--- config.mk ---
export PLATFORM = asap7
export DESIGN_NAME = y_muldiv
export DESIGN_NICKNAME = d
export VERILOG_FILES = /design/src/rtl/y_muldiv.sv
export SDC_FILE = /design/constraint.sdc
export NUM_CORES = 1
export LEC_CHECK = 0
export BUFFER_PORTS_ARGS = -buffer_cell BUFx2_ASAP7_75t_R
export CORE_UTILIZATION = 60
export CORNER = TC
export CTS_BUF_LIST = BUFx4_ASAP7_75t_R BUFx8_ASAP7_75t_R
export CTS_CLUSTER_DIAMETER = 5
export DETAILED_ROUTE_END_ITERATION = 10
export GPL_TIMING_DRIVEN = 1
export PLACE_DENSITY_LB_ADDON = 0.15
export SETUP_SLACK_MARGIN = 5.0
export SYNTH_ARGS = -nofsm -noshare
export SYNTH_HDL_FRONTEND = slang
export SYNTH_SLANG_ARGS = --single-unit
--- constraint.sdc ---
# times in ps, capacitances in fF
create_clock -name clk -period 1250 [get_ports clk]
set_input_delay 250 -clock clk [delete_from_list [all_inputs] [get_ports clk]]
set_output_delay 250 -clock clk [all_outputs]
set_load 0.5 [all_outputs]
--- src/rtl/y_muldiv.sv ---
// y_muldiv: iterative unsigned multiply / divide unit.
//
// One operand bit is processed per clock, so every operation takes exactly
// WIDTH cycles in RUN, whatever the op and operand values.
//   op 00 MUL   : low half of a*b
//   op 01 MULHU : high half of a*b
//   op 10 DIVU  : a / b   (b=0 -> all ones)
//   op 11 REMU  : a % b   (b=0 -> a)
//
// Ports
//   clk        rising-edge clock
//   rst        synchronous, active-high reset
//   start      request, sampled only while busy=0
//   op         operation select, captured on accept
//   a, b       operands, captured on accept
//   busy       high while an operation is in progress
//   done       one-cycle pulse, z/divByZero valid
//   z          result, held until the next done
//   divByZero  DIVU/REMU with b=0, held with z
//
// state | meaning
// IDLE  | waiting for start; z/divByZero hold the last result
// RUN   | one shift-add or shift-subtract step per clock

module y_muldiv #(
   parameter int WIDTH = 32
) (
   input  logic             clk,
   input  logic             rst,
   input  logic             start,
   input  logic [1:0]       op,
   input  logic [WIDTH-1:0] a,
   input  logic [WIDTH-1:0] b,
   output logic             busy,
   output logic             done,
   output logic [WIDTH-1:0] z,
   output logic             divByZero
);

   typedef enum logic {IDLE, RUN} state_t;

   localparam int                CNT_W    = $clog2(WIDTH + 1);
   localparam logic [CNT_W-1:0] CNT_LOAD = CNT_W'(WIDTH);
   localparam logic [CNT_W-1:0] CNT_ONE  = CNT_W'(1);

   state_t               state_q, state_d;
   logic [CNT_W-1:0]     cnt_q, cnt_d;
   logic [1:0]           op_q, op_d;
   // Multiplicand for MUL/MULHU, divisor for DIVU/REMU.
   logic [WIDTH-1:0]     opnd_q, opnd_d;
   // MUL: {partial product high, remaining multiplier bits}.
   // DIV: {partial remainder, dividend bits shifting into quotient}.
   logic [2*WIDTH-1:0]   acc_q, acc_d;
   logic [WIDTH-1:0]     z_q, z_d;
   logic                 dz_q, dz_d;
   logic                 done_q, done_d;

   logic [WIDTH:0]       mul_sum;
   logic [WIDTH:0]       div_sh;
   logic [WIDTH:0]       div_diff;
   logic                 div_ge;
   logic [2*WIDTH-1:0]   step_acc;

   // Shift-add: conditionally add the multiplicand into the high half, then
   // shift the whole product right; the carry lands in the top bit.
   assign mul_sum = {1'b0, acc_q[2*WIDTH-1:WIDTH]}
                  + ({1'b0, opnd_q} & {(WIDTH+1){acc_q[0]}});

   // Restoring divide: bring the next dividend bit into the remainder and
   // subtract the divisor only if it fits. With b=0 every subtract fits, which
   // yields quotient all ones and remainder a without any special casing.
   assign div_sh   = {acc_q[2*WIDTH-1:WIDTH], acc_q[WIDTH-1]};
   assign div_diff = div_sh - {1'b0, opnd_q};
   assign div_ge   = (div_sh >= {1'b0, opnd_q});

   always_comb begin
      step_acc = {mul_sum, acc_q[WIDTH-1:1]};
      if (op_q[1]) begin
         if (div_ge) begin
            step_acc = {div_diff[WIDTH-1:0], acc_q[WIDTH-2:0], 1'b1};
         end else begin
            step_acc = {acc_q[2*WIDTH-2:0], 1'b0};
         end
      end
   end

   always_comb begin
      state_d = state_q;
      cnt_d   = cnt_q;
      op_d    = op_q;
      opnd_d  = opnd_q;
      acc_d   = acc_q;
      z_d     = z_q;
      dz_d    = dz_q;
      done_d  = 1'b0;

      case (state_q)
         IDLE: begin
            if (start) begin
               state_d = RUN;
               cnt_d   = CNT_LOAD;
               op_d    = op;
               opnd_d  = op[1] ? b : a;
               acc_d   = {{WIDTH{1'b0}}, (op[1] ? a : b)};
            end
         end
         RUN: begin
            acc_d = step_acc;
            cnt_d = cnt_q - CNT_ONE;
            if (cnt_q == CNT_ONE) begin
               state_d = IDLE;
               done_d  = 1'b1;
               // High half is MULHU product or REMU remainder; low half is
               // MUL product or DIVU quotient.
               z_d     = op_q[0] ? step_acc[2*WIDTH-1:WIDTH] : step_acc[WIDTH-1:0];
               dz_d    = op_q[1] && (opnd_q == {WIDTH{1'b0}});
            end
         end
         default: state_d = IDLE;
      endcase
   end

   always_ff @(posedge clk) begin
      if (rst) begin
         state_q <= IDLE;
         cnt_q   <= '0;
         op_q    <= '0;
         opnd_q  <= '0;
         acc_q   <= '0;
         z_q     <= '0;
         dz_q    <= 1'b0;
         done_q  <= 1'b0;
      end else begin
         state_q <= state_d;
         cnt_q   <= cnt_d;
         op_q    <= op_d;
         opnd_q  <= opnd_d;
         acc_q   <= acc_d;
         z_q     <= z_d;
         dz_q    <= dz_d;
         done_q  <= done_d;
      end
   end

   assign busy      = (state_q == RUN);
   assign done      = done_q;
   assign z         = z_q;
   assign divByZero = dz_q;

endmodule
==> flow_summary.json <==
{
  "outcome": "finished clean",
  "critPathArrivalTime_ps": 691,
  "detail_route.wl_per_cell_um": 2.84,
  "max-cap-violations": 0,
  "die_height_um": 21.1,
  "grt_pass1_wl_um": 8580,
  "fp-row-count": 70,
  "initial_core_util": 0.608,
  "grt_pass1_vias": 15700,
  "endpoint": "acc_q[60]$_SDFFE_PP0P_",
  "clock_latency_ps": 80,
  "powerDensity_nw_per_um2": 2050,
  "cts_setup_buffers": 0,
  "worstReg2RegEnd": "acc_q[60]$_SDFFE_PP0P_",
  "drt_wl_total_um": 5740,
  "cts_buffer_depth": 2,
  "drc": 0,
  "ant_nets": 0,
  "final_nets": 1938,
  "clock_sinks": 139,
  "syn-instance-count": 1903,
  "finalCritPeriodShare": 0.494,
  "grt_overflow": 0,
  "start_kind": "flop",
  "worstSetupEndpointType": "flop",
  "dpl-instance-area_um2": 218,
  "numPortBuffers": 103,
  "syn_area_um2": 218,
  "finalClockSkew_ps": 5.39,
  "synth_cell_types": 49,
  "total_leakage_power_nw": 204,
  "clk_pin_slew_worst_paths_ps": 18,
  "crit_required_ps": 1323,
  "stdcell_area_um2": 222,
  "slew_headroom": 0.148,
  "dpl.hpwl_um": 4160,
  "dr.first_iter.drc_count": 471,
  "async_flop_share": 0,
  "ys_warn_count": 1,
  "vias": 18200,
  "crit_path_start": "acc_q[0]$_SDFFE_PP0P_",
  "hold_violations": 0,
  "finalSetupViolCount": 0,
  "num_io_pins": 104,
  "critPathKind": "reg2reg",
  "coreArea_um2": 359,
  "seq_area_frac_synth": 0.186,
  "cts_resized": 0,
  "avgSynthCellArea_um2": 0.115,
  "synth_ff_type": "DFFHQNx1",
  "power_w": 0.000456,
  "grt_usage": 0.153,
  "fin_ws_ps": 632,
  "antenna_cells": 0,
  "viasPerCell": 8.99,
  "r2r_cells": 11,
  "reg2reg_slack_ps": 632,
  "tightest_slew_ps": 273,
  "cp_max_fo": 49,
  "layout-drive-gt1-share": 0.423,
  "dieArea_um2": 444,
  "syn_to_final_growth_pct": 1.79,
  "die_w_um": 21.1,
  "irDropWorstVdd_v": 0.000877,
  "final.setup.tns_ps": 0,
  "dp_worst_setup_slack_ps": 664,
  "hold_ws_ps": 59.7,
  "gp_congestion": 0.633,
  "hold_path_class": "reg2reg",
  "slew_viol_final": 0,
  "r2r-start": "acc_q[0]$_SDFFE_PP0P_",
  "period_minus_slack_ps": 618,
  "cts_tree": "done",
  "syn_nets": 1974,
  "cts_buffers": 17,
  "holdBufCountCts": 0,
  "synth-seq-cells": 139,
  "root_buffer": "BUFx4",
  "grt_max_degree": 84,
  "rsz0062_at_grt": "false",
  "firstDrtPassIters": 4,
  "htree_levels": 4,
  "fmax_ghz": 1.62
}
-- report_power, final --
| group | leakage [nW] | total [W] | internal (W) | switching (W) |
|---|---|---|---|---|
| clock network | 5.67 | 0.000111 | 0.0000572 | 0.0000542 |
| registers | 31.3 | 0.000167 | 0.000143 | 0.0000241 |
| logic | 168 | 0.000177 | 0.0000896 | 0.0000877 |
-- flip-flops by register name (all words and copies together) (netlist names) --
name / cells
acc_q: 64
opnd_q: 32
z: 32
cnt_q: 6
op_q: 2
busy: 1
divByZero: 1
done: 1
-- placed cells by master, fill, tap and decap left out, types with 4 or more instances in the layout --
| cell type | instances |
|---|---|
| OA211x2 | 135 |
| OA31x2 | 13 |
| AND2x2 | 163 |
| OAI22x1 | 6 |
| OR4x1 | 23 |
| AND3x1 | 65 |
| OR5x1 | 8 |
| OAI21x1 | 32 |
| AOI21x1 | 32 |
| AO211x2 | 4 |
| NAND2x1 | 122 |
| AND4x1 | 27 |
| DFFHQNx1 | 136 |
| AOI221x1 | 5 |
| AO21x1 | 203 |
| INVx1 | 133 |
| BUFx2 | 103 |
| MAJx2 | 27 |
| AO22x1 | 18 |
| XNOR2x1 | 4 |
| OR2x2 | 61 |
| NOR3x1 | 7 |
| BUFx3 | 12 |
| OA22x2 | 12 |
| BUFx8 | 19 |
| OA21x2 | 91 |
| AO221x1 | 26 |
| AOI211x1 | 37 |
| XOR2x2 | 14 |
| AND5x1 | 6 |
| AO32x1 | 26 |
| NOR2x1 | 86 |
| OR3x1 | 75 |
| XNOR2x2 | 105 |
| INVx2 | 9 |
-- cell type report --
class	instances	area, um2
Multi-Input combinational cell	1455	159
Fill cell	2077	137
Sequential cell	139	40.6
Timing Repair Buffer	116	8.70
Inverter	138	6.11
Tap cell	140	4.08
Clock buffer	21	3.53
Clock inverter	11	0.831
-- cell usage after synthesis (all sizes together), types with 27 or more instances --
cell type,n,share of area
AND4,28,0.013
BUF,171,0.061
NOR2,86,0.034
OAI21,32,0.017
OA21,91,0.043
AND3,65,0.026
AO21,204,0.082
XNOR2,109,0.080
AND2,164,0.066
AOI21,32,0.017
INV,138,0.028
DFFHQN,139,0.19
AOI211,37,0.030
OR2,61,0.024
OA211,135,0.072
OR3,75,0.030
NAND2,123,0.050
MAJ,27,0.016
-- metal layers --
metal / track usage / routed length [um] / up-vias / part of all wire
M1: - / - / 6671 / -
M2: 0.386 / 2180 / 9861 / 0.38
M3: 0.296 / 2680 / 1525 / 0.47
M4: 0.0406 / 781 / 95 / 0.14
M5: 0.0215 / 87 / 0 / 0.015
M6: 0 / 0 / 0 / 0
M7: 0 / 0 / - / 0
-- per-stage QoR --
step            util  std cells
6_report       0.619       2020
3_5_place_dp   0.607       1988
3_3_place_gp   0.607       1988
5_1_grt        0.619       2020
4_1_cts        0.619       2020
2_1_floorplan      -       1903
-- logic make-up (layout without fill, tap and decap cells) --
| group | count (synthesis) | in the layout | share of synthesized area |
|---|---|---|---|
| AO/OA/AOI/OAI | 653 | 653 | 0.346 |
| XOR/XNOR | 123 | 123 | 0.0906 |
| adder cells (fa/ha/maj) | 29 | 29 | 0.0181 |
| buffers and inverters | 309 | 286 | 0.0889 |
| flip-flops | 139 | 139 | 0.186 |
| AND/OR/NAND/NOR | 650 | 650 | 0.271 |
-- worst max-delay path, stage by stage, from the launching register on --
cell	delay (ps)
DFFHQNx3	123
BUFx3	85
NOR2x1	38
XNOR2x2	47
NAND2x1	29
OAI22x1	15
AO32x1	46
OR3x1	33
AO21x1	21
OA211x2	40
OA211x2	41
AO32x1	32
-- worst min path at each step --
stage	startpoint	to	slack, ps	cells after the start
floorplan	z[11]$_SDFFE_PP0P_	z[11]$_SDFFE_PP0P_	56	1
global placement	z[3]$_SDFFE_PP0P_	z[3]$_SDFFE_PP0P_	59	1
finish	z[3]$_SDFFE_PP0P_	z[3]$_SDFFE_PP0P_	60	1
CTS	z[3]$_SDFFE_PP0P_	z[3]$_SDFFE_PP0P_	60	1
detailed placement	z[3]$_SDFFE_PP0P_	z[3]$_SDFFE_PP0P_	59	1
global route	z[3]$_SDFFE_PP0P_	z[3]$_SDFFE_PP0P_	64	1
Note: power is estimated with default switching activity, not from simulation.
